==> src/rtl/wr_ctrl_pkg.sv <==
// Shared types and length helpers for the packet burst writer.
package wr_ctrl_pkg;

    typedef enum logic [1:0] {IDLE, PLAN, BURST, DONE} state_t;

    function automatic logic [31:0] words_of(input logic [31:0] len, input int unsigned bytes);
        return (len + bytes - 1) / bytes;
    endfunction

    // Lane mask for the final word; a whole final word gets every lane.
    function automatic logic [63:0] last_be(input logic [31:0] len, input int unsigned bytes);
        logic [31:0] r;
        r = len % bytes;
        if (r == 0) return (64'd1 << bytes) - 64'd1;
        return (64'd1 << r) - 64'd1;
    endfunction

endpackage

==> src/rtl/wr_burst_ctrl_if.sv <==
// Avalon-MM burst write bus between the writer (master) and the memory slave.
interface wr_burst_ctrl_if #(
    parameter int DATA_W    = 32,
    parameter int ADDR_W    = 32,
    parameter int MAX_BURST = 16
);
    localparam int BC_W = $clog2(MAX_BURST) + 1;

    logic [ADDR_W-1:0]   avm_address;
    logic [DATA_W-1:0]   avm_writedata;
    logic [DATA_W/8-1:0] avm_byteenable;
    logic                avm_write;
    logic [BC_W-1:0]     avm_burstcount;
    logic                avm_waitrequest;

    modport master (
        output avm_address, avm_writedata, avm_byteenable, avm_write, avm_burstcount,
        input  avm_waitrequest
    );

    modport slave (
        input  avm_address, avm_writedata, avm_byteenable, avm_write, avm_burstcount,
        output avm_waitrequest
    );
endinterface

==> src/rtl/wr_burst_planner.sv <==
// Sizes the next burst from the words still to write; results register on load and hold for the burst.
// One-cycle latency from load; no backpressure of its own.
module wr_burst_planner #(
    parameter int ADDR_W    = 32,
    parameter int LEN_W     = 16,
    parameter int MAX_BURST = 16,
    parameter int BYTES     = 4,
    parameter int BC_W      = $clog2(MAX_BURST) + 1
) (
    input  logic              clk,
    input  logic              reset,
    input  logic              load,
    input  logic [LEN_W-1:0]  remaining,
    input  logic [ADDR_W-1:0] cur_addr,
    output logic [BC_W-1:0]   blen_q,
    output logic [ADDR_W-1:0] addr_q,
    output logic [ADDR_W-1:0] next_addr_q,
    output logic              last_q
);
    logic [BC_W-1:0]   blen;
    logic [ADDR_W-1:0] next_addr;
    logic              last;

    always_comb begin
        blen      = (remaining >= LEN_W'(MAX_BURST)) ? BC_W'(MAX_BURST) : BC_W'(remaining);
        next_addr = cur_addr + (ADDR_W'(blen) * ADDR_W'(BYTES));
        last      = (remaining <= LEN_W'(MAX_BURST));
    end

    always_ff @(posedge clk) begin
        if (!reset) begin
            blen_q      <= '0;
            addr_q      <= '0;
            next_addr_q <= '0;
            last_q      <= 1'b0;
        end else if (load) begin
            blen_q      <= blen;
            addr_q      <= cur_addr;
            next_addr_q <= next_addr;
            last_q      <= last;
        end
    end
endmodule

==> src/rtl/wr_burst_ctrl.sv <==
// FIFO-to-Avalon-MM burst writer: drains one packet to [pkt_begin, pkt_end), first write 2 cycles after start.
// Stalls on avm_waitrequest or an empty FIFO without reissuing the address. Option macro: WR_BURST_ALIGN_CHECK_EN.
module wr_burst_ctrl
    import wr_ctrl_pkg::*;
#(
    parameter int DATA_W    = 32,
    parameter int ADDR_W    = 32,
    parameter int MAX_BURST = 16,
    parameter int LEN_W     = 16
) (
    input  logic              clk,
    input  logic              reset,
    input  logic              start,
    input  logic [ADDR_W-1:0] pkt_begin,
    input  logic [ADDR_W-1:0] pkt_end,
    output logic              busy,
    output logic              done,
    output logic              err,
    input  logic [DATA_W-1:0] fifo_rdata,
    input  logic              fifo_empty,
    output logic              fifo_rd,
    wr_burst_ctrl_if.master   avm
);
    localparam int BYTES = DATA_W / 8;
    localparam int BC_W  = $clog2(MAX_BURST) + 1;

    state_t              state, state_nxt;
    logic [ADDR_W-1:0]   cur_addr, burst_addr, next_addr_q;
    logic [LEN_W-1:0]    len_q, remaining, len_in;
    logic [BC_W-1:0]     beat, blen_q;
    logic                last_q, last_beat, final_word;
    logic                bad_req, plan_load, accept, burst_end, wr;
    logic [DATA_W-1:0]   wdata;
    logic [BYTES-1:0]    be, last_mask;

    assign len_in     = LEN_W'(pkt_end - pkt_begin);
    assign last_beat  = (beat == blen_q - BC_W'(1));
    assign final_word = last_q && last_beat;
    assign last_mask  = BYTES'(last_be(32'(len_q), BYTES));

`ifdef WR_BURST_ALIGN_CHECK_EN
    assign bad_req = ((pkt_begin & ADDR_W'(BYTES - 1)) != '0) || (pkt_end < pkt_begin);

    always_ff @(posedge clk) begin
        if (!reset) err <= 1'b0;
        else        err <= (state == IDLE) && start && bad_req;
    end
`else
    assign bad_req = 1'b0;
    assign err     = 1'b0;
`endif

    wr_burst_planner #(
        .ADDR_W(ADDR_W), .LEN_W(LEN_W), .MAX_BURST(MAX_BURST), .BYTES(BYTES)
    ) u_planner (
        .clk(clk), .reset(reset), .load(plan_load), .remaining(remaining), .cur_addr(cur_addr),
        .blen_q(blen_q), .addr_q(burst_addr), .next_addr_q(next_addr_q), .last_q(last_q)
    );

    always_ff @(posedge clk) begin
        if (!reset) state <= IDLE;
        else        state <= state_nxt;
    end

    always_comb begin
        state_nxt = state;
        plan_load = 1'b0;
        wr        = 1'b0;
        wdata     = '0;
        be        = '0;
        accept    = 1'b0;
        burst_end = 1'b0;
        fifo_rd   = 1'b0;
        case (state)
            IDLE:  if (start) state_nxt = bad_req ? DONE : PLAN;
            PLAN: begin
                if (remaining == '0) begin
                    state_nxt = DONE;
                end else begin
                    plan_load = 1'b1;
                    state_nxt = BURST;
                end
            end
            BURST: begin
                // Head word is presented directly; without a pop it stays put across stalls.
                wr        = !fifo_empty;
                wdata     = fifo_rdata;
                be        = final_word ? last_mask : '1;
                accept    = wr && !avm.avm_waitrequest;
                fifo_rd   = accept;
                burst_end = accept && last_beat;
                if (burst_end) state_nxt = PLAN;
            end
            DONE:    state_nxt = IDLE;
            default: state_nxt = IDLE;
        endcase
    end

    always_ff @(posedge clk) begin
        if (!reset) begin
            cur_addr  <= '0;
            len_q     <= '0;
            remaining <= '0;
            beat      <= '0;
            busy      <= 1'b0;
            done      <= 1'b0;
        end else begin
            done <= 1'b0;
            if (state == IDLE && start) begin
                cur_addr  <= pkt_begin & ~ADDR_W'(BYTES - 1);
                len_q     <= len_in;
                remaining <= LEN_W'(words_of(32'(len_in), BYTES));
                beat      <= '0;
                busy      <= 1'b1;
            end
            if (accept) begin
                remaining <= remaining - LEN_W'(1);
                beat      <= burst_end ? '0 : beat + BC_W'(1);
            end
            if (burst_end) cur_addr <= next_addr_q;
            if (state == DONE) begin
                done <= 1'b1;
                busy <= 1'b0;
            end
        end
    end

    assign avm.avm_address    = burst_addr;
    assign avm.avm_burstcount = blen_q;
    assign avm.avm_write      = wr;
    assign avm.avm_writedata  = wdata;
    assign avm.avm_byteenable = be;
endmodule

==> src/flat_wrapper.sv <==
// flat-port wrapper written by rule: the top's interface ports become plain ports
module wr_burst_ctrl_flat import wr_ctrl_pkg::*;
#(
    parameter int DATA_W    = 32,
    parameter int ADDR_W    = 32,
    parameter int MAX_BURST = 16,
    parameter int LEN_W     = 16
)
  (clk, reset, start, pkt_begin, pkt_end, busy, done, err, fifo_rdata, fifo_empty, fifo_rd, avm_avm_address, avm_avm_writedata, avm_avm_byteenable, avm_avm_write, avm_avm_burstcount, avm_avm_waitrequest);
  wr_burst_ctrl_if #(.DATA_W(DATA_W), .ADDR_W(ADDR_W), .MAX_BURST(MAX_BURST)) avm_i ();
  input  logic clk;
  input  logic reset;
  input  logic start;
  input  logic [ADDR_W-1:0] pkt_begin;
  input  logic [ADDR_W-1:0] pkt_end;
  output logic busy;
  output logic done;
  output logic err;
  input  logic [DATA_W-1:0] fifo_rdata;
  input  logic fifo_empty;
  output logic fifo_rd;
  output wire logic [$bits(avm_i.avm_address)-1:0] avm_avm_address;
  output wire logic [$bits(avm_i.avm_writedata)-1:0] avm_avm_writedata;
  output wire logic [$bits(avm_i.avm_byteenable)-1:0] avm_avm_byteenable;
  output wire logic [$bits(avm_i.avm_write)-1:0] avm_avm_write;
  output wire logic [$bits(avm_i.avm_burstcount)-1:0] avm_avm_burstcount;
  input wire logic [$bits(avm_i.avm_waitrequest)-1:0] avm_avm_waitrequest;
  assign avm_avm_address = avm_i.avm_address;
  assign avm_avm_writedata = avm_i.avm_writedata;
  assign avm_avm_byteenable = avm_i.avm_byteenable;
  assign avm_avm_write = avm_i.avm_write;
  assign avm_avm_burstcount = avm_i.avm_burstcount;
  assign avm_i.avm_waitrequest = avm_avm_waitrequest;
  wr_burst_ctrl #(.DATA_W(DATA_W), .ADDR_W(ADDR_W), .MAX_BURST(MAX_BURST), .LEN_W(LEN_W)) u_core (.clk(clk), .reset(reset), .start(start), .pkt_begin(pkt_begin), .pkt_end(pkt_end), .busy(busy), .done(done), .err(err), .fifo_rdata(fifo_rdata), .fifo_empty(fifo_empty), .fifo_rd(fifo_rd), .avm(avm_i));
endmodule
==> config.mk <==
export PLATFORM = ihp-sg13g2
export DESIGN_NAME = wr_burst_ctrl_flat
export DESIGN_NICKNAME = d
export VERILOG_FILES = /design/src/rtl/wr_ctrl_pkg.sv /design/src/rtl/wr_burst_ctrl_if.sv /design/src/rtl/wr_burst_planner.sv /design/src/rtl/wr_burst_ctrl.sv /design/src/flat_wrapper.sv
export SDC_FILE = /design/constraint.sdc
export NUM_CORES = 1
export LEC_CHECK = 0
export BUFFER_PORTS_ARGS = -buffer_cell sg13g2_buf_2
export CORE_MARGIN = 20
export CORE_UTILIZATION = 61
export CTS_CLUSTER_DIAMETER = 150
export DETAILED_ROUTE_END_ITERATION = 8
export PLACE_DENSITY = 0.88
export SLEW_MARGIN = 30
export SYNTH_ARGS = -nofsm -noshare
export SYNTH_HDL_FRONTEND = slang
export SYNTH_SLANG_ARGS = --single-unit
==> constraint.sdc <==
create_clock -name clk -period 3.7 [get_ports clk]
set_input_delay 0.185 -clock clk [delete_from_list [all_inputs] [get_ports clk]]
set_output_delay 0.185 -clock clk [all_outputs]
set_load 0.02 [all_outputs]
==> results of run 1 <==
==> power by group through the flow <==
stage,Sequential [mW],Combinational [mW],Clock (mW)
after global routing,2.03,0.531,1.87
after floorplan,2.02,0.339,0
after global placement,2.03,0.451,0
final,2.03,0.480,1.80
after detailed placement,2.04,0.465,0
after CTS,2.02,0.472,1.80
==> Yosys cell counts, drive strengths merged (5+ instances only) <==
cell type / number / area (µm²)
and3: 5 / 63.5
nand3b: 10 / 127
buf: 95 / 731
o21ai: 53 / 481
nand3: 28 / 254
nor2: 123 / 893
a22oi: 10 / 108
nor3: 69 / 640
mux2: 7 / 127
a21o: 10 / 127
nor4: 8 / 109
a21oi: 99 / 914
nand2: 125 / 907
nand4: 6 / 65.3
nand2b: 23 / 214
xnor2: 37 / 537
nor2b: 22 / 203
dfrbpq: 127 / 6220
xor2: 25 / 363
a221oi: 39 / 566
and2: 73 / 662
inv: 26 / 142
and4: 5 / 72.6
or2: 11 / 99.8
==> metrics by stage <==
stage                     area [µm²]  hold slack (ns)
after floorplan                15700            0.274
after global placement         17000            0.280
after detailed placement       17000            0.285
after CTS                      18500           0.0324
after global routing           18500           0.0317
final                          18500           0.0441
==> flip-flops by register name, indices dropped and copies added, names as in the netlist <==
signal,count
u_core.beat,5
u_core.busy,1
u_core.cur_addr,32
u_core.done,1
u_core.len_q,2
u_core.remaining,16
u_core.state,2
u_core.u_planner.addr_q,32
u_core.u_planner.blen_q,5
u_core.u_planner.last_q,1
u_core.u_planner.next_addr_q,30
==> layout make-up <==
class / count / area (µm²)
Tie cell: 128 / 929
Inverter: 26 / 142
Multi-Input combinational cell: 795 / 7630
Fill cell: 989 / 4980
Sequential cell: 127 / 6220
Timing Repair Buffer: 240 / 2030
Clock buffer: 49 / 1500
Clock inverter: 1 / 5.44
==> worst register-to-register path: stages (launching register included) <==
cell and delay [ns]:
dfrbpq_1 0.21, nor4_1 0.24, nand4_1 0.24, nor2_1 0.26
and2_1 0.19, or2_1 0.19, buf_1 0.20, buf_1 0.23
buf_1 0.21, nand2_1 0.09, a21oi_1 0.08
==> cell families (layout without fill, tap and decap cells) <==
| group | count (synthesis) | after routing | share of synthesized area |
|---|---|---|---|
| buffers and inverters | 121 | 316 | 0.0592 |
| AOI/OAI and AO/OA | 211 | 211 | 0.149 |
| xor gates and xnor gates | 62 | 62 | 0.0611 |
| DFF | 127 | 127 | 0.422 |
| muxes | 7 | 7 | 0.00862 |
| and+or+nand+nor | 515 | 515 | 0.299 |
| other | 2 | 128 | 0.000985 |
==> worst paths after layout <==
check | startpoint | to | cells after the start
worst max register to register | u_core.remaining[5]$_SDFFE_PN0P_ | u_core.u_planner.addr_q[20]$_SDFFE_PN0P_ | 10
worst min-delay path | reset | u_core.remaining[13]$_SDFFE_PN0P_ | 3
worst min register to register | u_core.cur_addr[0]$_SDFFE_PN0P_ | u_core.u_planner.addr_q[0]$_SDFFE_PN0P_ | 2
worst max-delay path | pkt_begin[1] | u_core.remaining[12]$_SDFFE_PN0P_ | 13
==> per-layer routing <==
metal / up-vias / part of all wire / GRT usage
Metal4: 0 / 0.038 / 0.000464
Metal2: 3578 / 0.54 / 0.304
Metal5: - / 0 / 0
Metal1: 4152 / - / -
Metal3: 216 / 0.42 / 0.169
==> cells in the final DEF (no fill, tap or decap), drive strengths merged, types with 8 or more instances in the layout <==
cell    instances
a21o           10
a21oi          99
a221oi         39
a22oi          10
and2           73
buf           289
dfrbpq        127
inv            27
nand2         125
nand2b         23
nand3          28
nand3b         10
nor2          123
nor2b          22
nor3           69
nor4            8
o21ai          53
or2            11
tiehi         127
xnor2          37
xor2           25
==> results.json, run 1 <==
{
  "status": "finished, violations left",
  "failed_checks": "fanout limit",
  "finalSetupViolations": 0,
  "maxSlewViolCount": 0,
  "grt_max_degree": 17,
  "die_x_um": 195,
  "worstMarginPinSlew_ns": 0.435,
  "cts_tree": "done",
  "avgSynthCellArea_um2": 14.1,
  "antenna_found_initial": 0,
  "cts_root_buffer": "buf_8",
  "cts-resized-gates": 0,
  "crit_fanout": 7,
  "pin_count": 179,
  "tap_cells": 0,
  "drt-total-wl_um": 32900,
  "slew_headroom": 0.827,
  "die_y_um": 195,
  "pwr-share-clk": 0.418,
  "grt_use_total": 0.115,
  "clkLatencyLatePin_ns": 0.36,
  "portBuffers": 161,
  "core-area_um2": 23400,
  "dp_slack_ns": 1.04,
  "power_mw": 4.30,
  "intPower_mw": 3.44,
  "cts_setup_buffers": 0,
  "wl_metal2_um": 17900,
  "p_seq_frac": 0.471,
  "hp-class": "in -> reg",
  "reg2reg_slack_ns": 1.42,
  "fp-row-count": 40,
  "max_freq_mhz": 432,
  "clk_pin_slew_ns": 0.02,
  "setup_ws_ns": 1.38,
  "finalHoldViolCount": 0,
  "dieArea_um2": 38200,
  "crit_slowest_cell": "a221oi_1",
  "worst-path-buf-inv": 1,
  "clock_sink_count": 127,
  "synth_area_um2": 14700,
  "ys_ff_latch": 127,
  "fanout_violations": 1,
  "fin_util": 0.788,
  "max-vdd-ir-drop_v": 0.00336,
  "fin_crit_sh": 0.626,
  "syn_inst": 1045,
  "slowest_delay_ns": 0.38,
  "num_vias": 7946,
  "maxCapViolations": 0,
  "path_class": "in -> reg",
  "endpoint_kind": "flip-flop",
  "required_ns": 3.93,
  "yosysSeqAreaShare": 0.422,
  "first_iter_violations": 475,
  "worstPathCellList": "buf_2 > nand2b_2 > a221oi_1 > o21ai_1 > nand2b_1 > a221oi_1 > o21ai_1 > a21oi_2 > nand3_1 > or3_1 > a221oi_1 > mux2_1 > o21ai_1",
  "metal3_length_um": 13800,
  "finalNonFillerCells": 1366,
  "ctsHoldBuffers": 0,
  "antenna_cells": 0,
  "start_kind": "input port",
  "cts_buffer_depth": 3,
  "synth-main-ff-cell": "dfrbpq_1",
  "htree_num_levels": 5,
  "synth_warnings": 1,
  "p_switching_uw": 861,
  "hpwl_um": 24800,
  "wl_metal4_um": 1270,
  "p_leak_nw": 437,
  "finalSetupTns_ns": 0,
  "drc": 0,
  "comb_power_share": 0.112,
  "rsz0062_at_grt": "false",
  "worstPathArrival_ns": 2.55,
  "via_per_inst": 5.82,
  "power.density_nw_per_um2": 233,
  "grt_pass1_wl_um": 52300,
  "p_sw_frac": 0.200,
  "routabilityCongestion": 0.650,
  "initial_utilization": 0.629,
  "fin_skew_ns": 0.00583,
  "critPathTopFamily": "compound AO/OA/AOI/OAI gates",
  "placed_cells": 1316,
  "numCtsBuffers": 49,
  "drive_gt1_frac": 0.160,
  "synth_cell_type_count": 36,
  "wl_per_cell_um": 24.1,
  "postRouteAntennaNets": 0,
  "grt_overflow": 0,
  "first_pass_iters": 4,
  "synthToLayoutAreaGrowth_pct": 25.3,
  "grt_pass1_vias": 7882,
  "finalCriticalPeriod_ns": 2.32,
  "nets": 1468
}
(Power assumes the default switching activity.)
==> inputs of run 2 (changes only) <==
--- a/config.mk
+++ b/config.mk
@@ -7,10 +7,10 @@
 export LEC_CHECK = 0
 export BUFFER_PORTS_ARGS = -buffer_cell sg13g2_buf_2
 export CORE_MARGIN = 20
-export CORE_UTILIZATION = 61
+export CORE_UTILIZATION = 51
 export CTS_CLUSTER_DIAMETER = 150
 export DETAILED_ROUTE_END_ITERATION = 8
-export PLACE_DENSITY = 0.88
+export PLACE_DENSITY = 0.78
 export SLEW_MARGIN = 30
 export SYNTH_ARGS = -nofsm -noshare
 export SYNTH_HDL_FRONTEND = slang
==> constraint.sdc (replaced) <==
create_clock -name clk -period 1.95 [get_ports clk]
set_input_delay 0.0975 -clock clk [delete_from_list [all_inputs] [get_ports clk]]
set_output_delay 0.0975 -clock clk [all_outputs]
set_load 0.02 [all_outputs]
==> run 2 against run 1 <==
The flow still finishes with violations (fanout limit). Global-route usage down 1.3 points. Critical path type is now reg -> reg. Register-to-register slack worse by 1.3 ns. Worst setup slack worse by 1.3 ns. Clock skew up 0.0054 ns. Final cell count up 8.6%. Critical path depth unchanged. Clock power up 89%. Critical endpoint is now u_core.u_planner.next_addr_q[31]$_SDFFE_PN0P_. First-iteration DRC count down 13%. Die area up 15%.
==> results.json, run 2 (synthesis results as in run 1) <==
{
  "critPathTopFamily": "simple AND/OR/NAND/NOR gates",
  "status": "finished, violations left",
  "dieArea_um2": 44100,
  "finalNonFillerCells": 1483,
  "pin_count": 179,
  "portBuffers": 161,
  "nFillCells": 1423,
  "metal3_length_um": 14500,
  "synthToLayoutAreaGrowth_pct": 33.5,
  "core-area_um2": 28200,
  "worstMarginPinSlew_ns": 0.328,
  "final_common_cell": "buf_2",
  "endpoint_kind": "flip-flop",
  "grt_pass1_vias": 8178,
  "finalSetupViolations": 0,
  "finalHoldViolCount": 0,
  "via_per_inst": 5.52,
  "grt_max_degree": 17,
  "wl_per_cell_um": 22.9,
  "max_freq_mhz": 545,
  "slew_headroom": 0.869,
  "maxCapViolations": 0,
  "wl_metal4_um": 1030,
  "initial_utilization": 0.523,
  "grt_pass1_wl_um": 53400,
  "top_regs": "u_core.cur_addr x32, u_core.u_planner.addr_q x32, u_core.u_planner.next_addr_q x30",
  "worstPathCellList": "and4_1 > nand4_1 > nor2_1 > and2_2 > nand3_1 > or2_1 > a21oi_1 > buf_2 > and3_2 > nand4_1 > xnor2_1 > nor2_1 > nor3_1",
  "fin_skew_ns": 0.0112,
  "hpwl_um": 26300,
  "fin_crit_sh": 0.940,
  "grt_overflow": 0,
  "num_vias": 8192,
  "nets": 1585,
  "antenna_cells": 0,
  "first_iter_violations": 414,
  "cts_tree": "done",
  "routabilityCongestion": 0.676,
  "tap_cells": 0,
  "seqCellArea_um2": 6220,
  "p_leak_nw": 649,
  "rsz0062_at_grt": "true",
  "numCtsBuffers": 49,
  "fp-row-count": 44,
  "drt-total-wl_um": 34000,
  "path_class": "reg -> reg",
  "antenna_found_initial": 0,
  "slowest_delay_ns": 0.20,
  "drive_gt1_frac": 0.173,
  "layout_common_cells": "buf_2 (173), buf_1 (158), tiehi (127), dfrbpq_1 (126), nand2_1 (123)",
  "grt_use_total": 0.102,
  "postRouteAntennaNets": 0,
  "wl_metal2_um": 18500,
  "power.density_nw_per_um2": 420,
  "die_y_um": 210,
  "crit_fanout": 4,
  "required_ns": 2.19,
  "htree_num_levels": 5,
  "die_x_um": 210,
  "maxSlewViolCount": 0,
  "clk_pin_slew_ns": 0.02,
  "worst-path-buf-inv": 1,
  "first_pass_iters": 4,
  "cts_root_buffer": "buf_8",
  "finalCriticalPeriod_ns": 1.83,
  "clock_sink_count": 127,
  "drc": 0,
  "fanout_violations": 1,
  "hp-class": "in -> reg",
  "max-vdd-ir-drop_v": 0.0213,
  "multi_input_area_um2": 7720,
  "clkLatencyLatePin_ns": 0.37,
  "failed_checks": "fanout limit",
  "power_mw": 8.27,
  "placed_cells": 1402,
  "cts_buffer_depth": 3,
  "worstPathArrival_ns": 2.07,
  "crit_slowest_cell": "and4_1",
  "hold_ws_ns": 0.0346,
  "start_kind": "flip-flop"
}
[run 2: changes by cell type in the layout (fill, tap and decap cells not counted), sizes merged]
cell,previous run,this run
dlygate4sd3,0,19
buf,289,386
dlygate4sd2,0,1
[run 2: timing repair]
item                                    in CTS  in global routing
endpoints found under the setup margin       2                 28
setup buffers                                0                 12
hold buffers                                20                  0
resized for setup                            3                 17
pin swaps                                    0                 25
hold endpoints to repair                    20                  0
[run 2: tightest hold or removal path: cells and delay by family]
family	cells	cell delay [ns]
AOI/OAI and AO/OA	1	0.12
buffers and inverters	1	0.11
and+or+nand+nor	1	0.04
[run 2: where the power goes]
group | total [mW] | switching [mW] | internal [mW]
sequential | 3.83 | 0.0837 | 3.75
combinational | 1.03 | 0.591 | 0.440
clock | 3.41 | 0.980 | 2.43
[run 2: path summary, 6_finish.rpt]
path	depth (start not counted)	end	slack, ns	startpoint
max	13	u_core.u_planner.next_addr_q[31]$_SDFFE_PN0P_	0.12	u_core.cur_addr[12]$_SDFFE_PN0P_
min	3	u_core.cur_addr[10]$_SDFFE_PN0P_	0.03	pkt_begin[10]
max reg2reg	13	u_core.u_planner.next_addr_q[31]$_SDFFE_PN0P_	0.12	u_core.cur_addr[12]$_SDFFE_PN0P_
min reg2reg	2	u_core.u_planner.addr_q[1]$_SDFFE_PN0P_	0.30	u_core.cur_addr[1]$_SDFFE_PN0P_
[run 2: layout make-up]
type,instances,share of cell area
clock buffers,49,0.0764
clock inverters,1,0.000277
inverters,26,0.00728
multi-input cells,795,0.392
flip-flops and latches,127,0.316
tie cells,128,0.0472
repair buffers,357,0.160
[run 2: metal layers]
layer   GRT usage  share of wire  vias up
Metal5          0              0        -
Metal4   0.000200          0.030        0
Metal3      0.157           0.43      196
Metal2      0.262           0.54     3598
Metal1          -              -     4398
[run 2: stage by stage]
stage / utilization / setup TNS, ns / setup slack (ns) / cell area [µm²]
detailed placement: 0.628 / -0.611 / -0.157 / 17700
CTS: 0.693 / 0 / 0.0212 / 19500
global route: 0.698 / -0.137 / -0.0524 / 19700
floorplan: - / -0.0556 / -0.0556 / 15700
finish: 0.698 / 0 / 0.116 / 19700
global placement: 0.628 / -0.185 / -0.0708 / 17700
==> inputs of run 3 (changes only) <==
==> constraint.sdc (replaced) <==
create_clock -name clk -period 1.95 [get_ports clk]
set_input_delay 0.39 -clock clk [delete_from_list [all_inputs] [get_ports clk]]
set_output_delay 0.39 -clock clk [all_outputs]
set_load 0.02 [all_outputs]
==> run 3 against run 2 <==
The flow finishes with violations (fanout limit, setup timing). Non-clock buffer count is 21 higher. Clock skew grew 0.0044 ns. Wire length grew 2.9%. Hold slack better by 0.22 ns. First-iteration DRC count down 2.7%. Via count is 2.9% higher. Global-route usage grew 0.27 points. Sequential share of layout area is 0.18 points lower. Fmax fell by 9.4%. Clock power about the same. Final area is 0.67% higher. Critical path type is now in -> reg. Largest power group unchanged. Highest routed layer unchanged.
==> results.json, run 3 (synthesis results as in run 1) <==
{
  "dpl_cell_area_um2": 17900,
  "tap_cells": 0,
  "layout_common_cells": "buf_1 (190), buf_2 (181), tiehi (127), nand2_1 (124), dfrbpq_1 (123)",
  "fanout_violations": 1,
  "via_per_inst": 5.60,
  "first_iter_violations": 403,
  "grt_max_degree": 17,
  "routabilityCongestion": 0.682,
  "worstMarginPinSlew_ns": 0.308,
  "finalCriticalPeriod_ns": 2.02,
  "maxCapViolations": 0,
  "slew_headroom": 0.877,
  "worstPathArrival_ns": 2.25,
  "die_x_um": 210,
  "top_regs": "u_core.cur_addr x32, u_core.u_planner.addr_q x32, u_core.u_planner.next_addr_q x30",
  "multi_input_area_um2": 7810,
  "clock_sink_count": 127,
  "rsz0062_at_grt": "true",
  "dp_slack_ns": -0.484,
  "nFillCells": 1444,
  "required_ns": 2.18,
  "portBuffers": 161,
  "antenna_cells": 0,
  "endpoint_kind": "flip-flop",
  "postRouteAntennaNets": 0,
  "drc": 0,
  "reg2reg_slack_ns": 0.02,
  "grt_pass1_vias": 8326,
  "clk_pin_slew_ns": 0.02,
  "nets": 1606,
  "grt_overflow": 0,
  "die_y_um": 210,
  "grt_pass1_wl_um": 54500,
  "cts_buffer_depth": 3,
  "drive_gt1_frac": 0.188,
  "antenna_found_initial": 0,
  "numCtsBuffers": 49,
  "cts_root_buffer": "buf_8",
  "first_pass_iters": 4,
  "cts_tree": "done",
  "drt-total-wl_um": 35000,
  "crit_fanout": 5,
  "setup_ws_ns": -0.0730,
  "synthToLayoutAreaGrowth_pct": 34.4,
  "hpwl_um": 27400,
  "status": "finished, violations left",
  "finalHoldViolCount": 0,
  "num_vias": 8429,
  "initial_utilization": 0.523,
  "power_mw": 8.31,
  "fin_skew_ns": 0.0156,
  "power.density_nw_per_um2": 419,
  "clkLatencyLatePin_ns": 0.37,
  "ctsHoldBuffers": 0,
  "failed_checks": "fanout limit, setup timing",
  "wl_per_cell_um": 23.3,
  "core-area_um2": 28200,
  "maxSlewViolCount": 0,
  "fin_crit_sh": 1.04,
  "dieArea_um2": 44100,
  "path_class": "in -> reg",
  "grt_use_total": 0.105,
  "max-vdd-ir-drop_v": 0.0110,
  "p_leak_nw": 633,
  "stdcell_area_um2": 19800,
  "pin_count": 179,
  "hp-class": "in -> reg",
  "seqCellArea_um2": 6230,
  "finalSetupViolations": 4,
  "htree_num_levels": 5,
  "final_common_cell": "buf_1",
  "max_freq_mhz": 494,
  "start_kind": "input port",
  "fp-row-count": 44
}
==> run 3: cell count changes in the layout (fill, tap and decap cells not counted), moves of 3 or more <==
cell and change:
a21oi_1 -5, a21oi_2 +5, buf_1 +32, buf_2 +8
dfrbpq_1 -3, dfrbpq_2 +3, dlygate4sd3_1 -19, nor2_1 -3
nor2_2 +3, nor3_1 -5, nor3_2 +5
==> run 3: layer usage <==
layer	vias up	global-route usage	routed length, µm
Metal1	4430	-	-
Metal2	3722	0.270	18700
Metal3	277	0.159	14800
Metal4	0	0.00190	1510
Metal5	-	0	0
==> run 3: per-stage QoR <==
step	hold slack (ns)	instances	setup TNS, ns	utilization
2_1_floorplan	0.274	1171	-1.54	-
3_5_place_dp	0.286	1435	-3.50	0.637
5_1_grt	0.222	1504	-1.29	0.703
4_1_cts	0.235	1495	-0.204	0.696
3_3_place_gp	0.281	1435	-2.49	0.637
6_report	0.255	1504	-0.217	0.703
==> run 3: what timing repair did <==
action | CTS | global route
gates resized for setup | 9 | 32
setup endpoints to repair | 22 | 39
setup buffers | 10 | 11
pin swaps | 15 | 32
==> run 3: path summary, 6_finish.rpt <==
path	startpoint	end	cells past startpoint
max reg2reg	u_core.remaining[5]$_SDFFE_PN0P_	u_core.u_planner.next_addr_q[13]$_SDFFE_PN0P_	14
min reg2reg	u_core.u_planner.addr_q[28]$_SDFFE_PN0P_	u_core.u_planner.addr_q[28]$_SDFFE_PN0P_	2
max	pkt_begin[1]	u_core.remaining[11]$_SDFFE_PN0P_	16
min	pkt_begin[20]	u_core.cur_addr[20]$_SDFFE_PN0P_	3
==> run 3: critical path, cell delays in order <==
cell and delay (ns):
buf_16 0.06, nand2b_2 0.10, a221oi_1 0.17, a221oi_1 0.16, or4_1 0.27, buf_1 0.09, a22oi_1 0.10, nor3_2 0.09
buf_1 0.08, o21ai_1 0.04, nand3_1 0.12, or3_1 0.20, buf_1 0.09, xor2_1 0.11, xnor2_1 0.11, o21ai_1 0.08
==> run 3: cell type report <==
| cell class | instances | area share |
|---|---|---|
| Clock inverter | 1 | 0.000275 |
| Tie cell | 128 | 0.0469 |
| Sequential cell | 127 | 0.314 |
| Timing Repair Buffer | 378 | 0.161 |
| Multi-Input combinational cell | 795 | 0.394 |
| Inverter | 26 | 0.00723 |
| Clock buffer | 49 | 0.0759 |
==> run 3: power breakdown <==
| group | switching, mW | total [mW] | internal, mW |
|---|---|---|---|
| Combinational | 0.609 | 1.05 | 0.446 |
| Clock | 0.994 | 3.42 | 2.43 |
| Sequential | 0.0844 | 3.83 | 3.75 |
| Total | 1.69 | 8.31 | 6.62 |
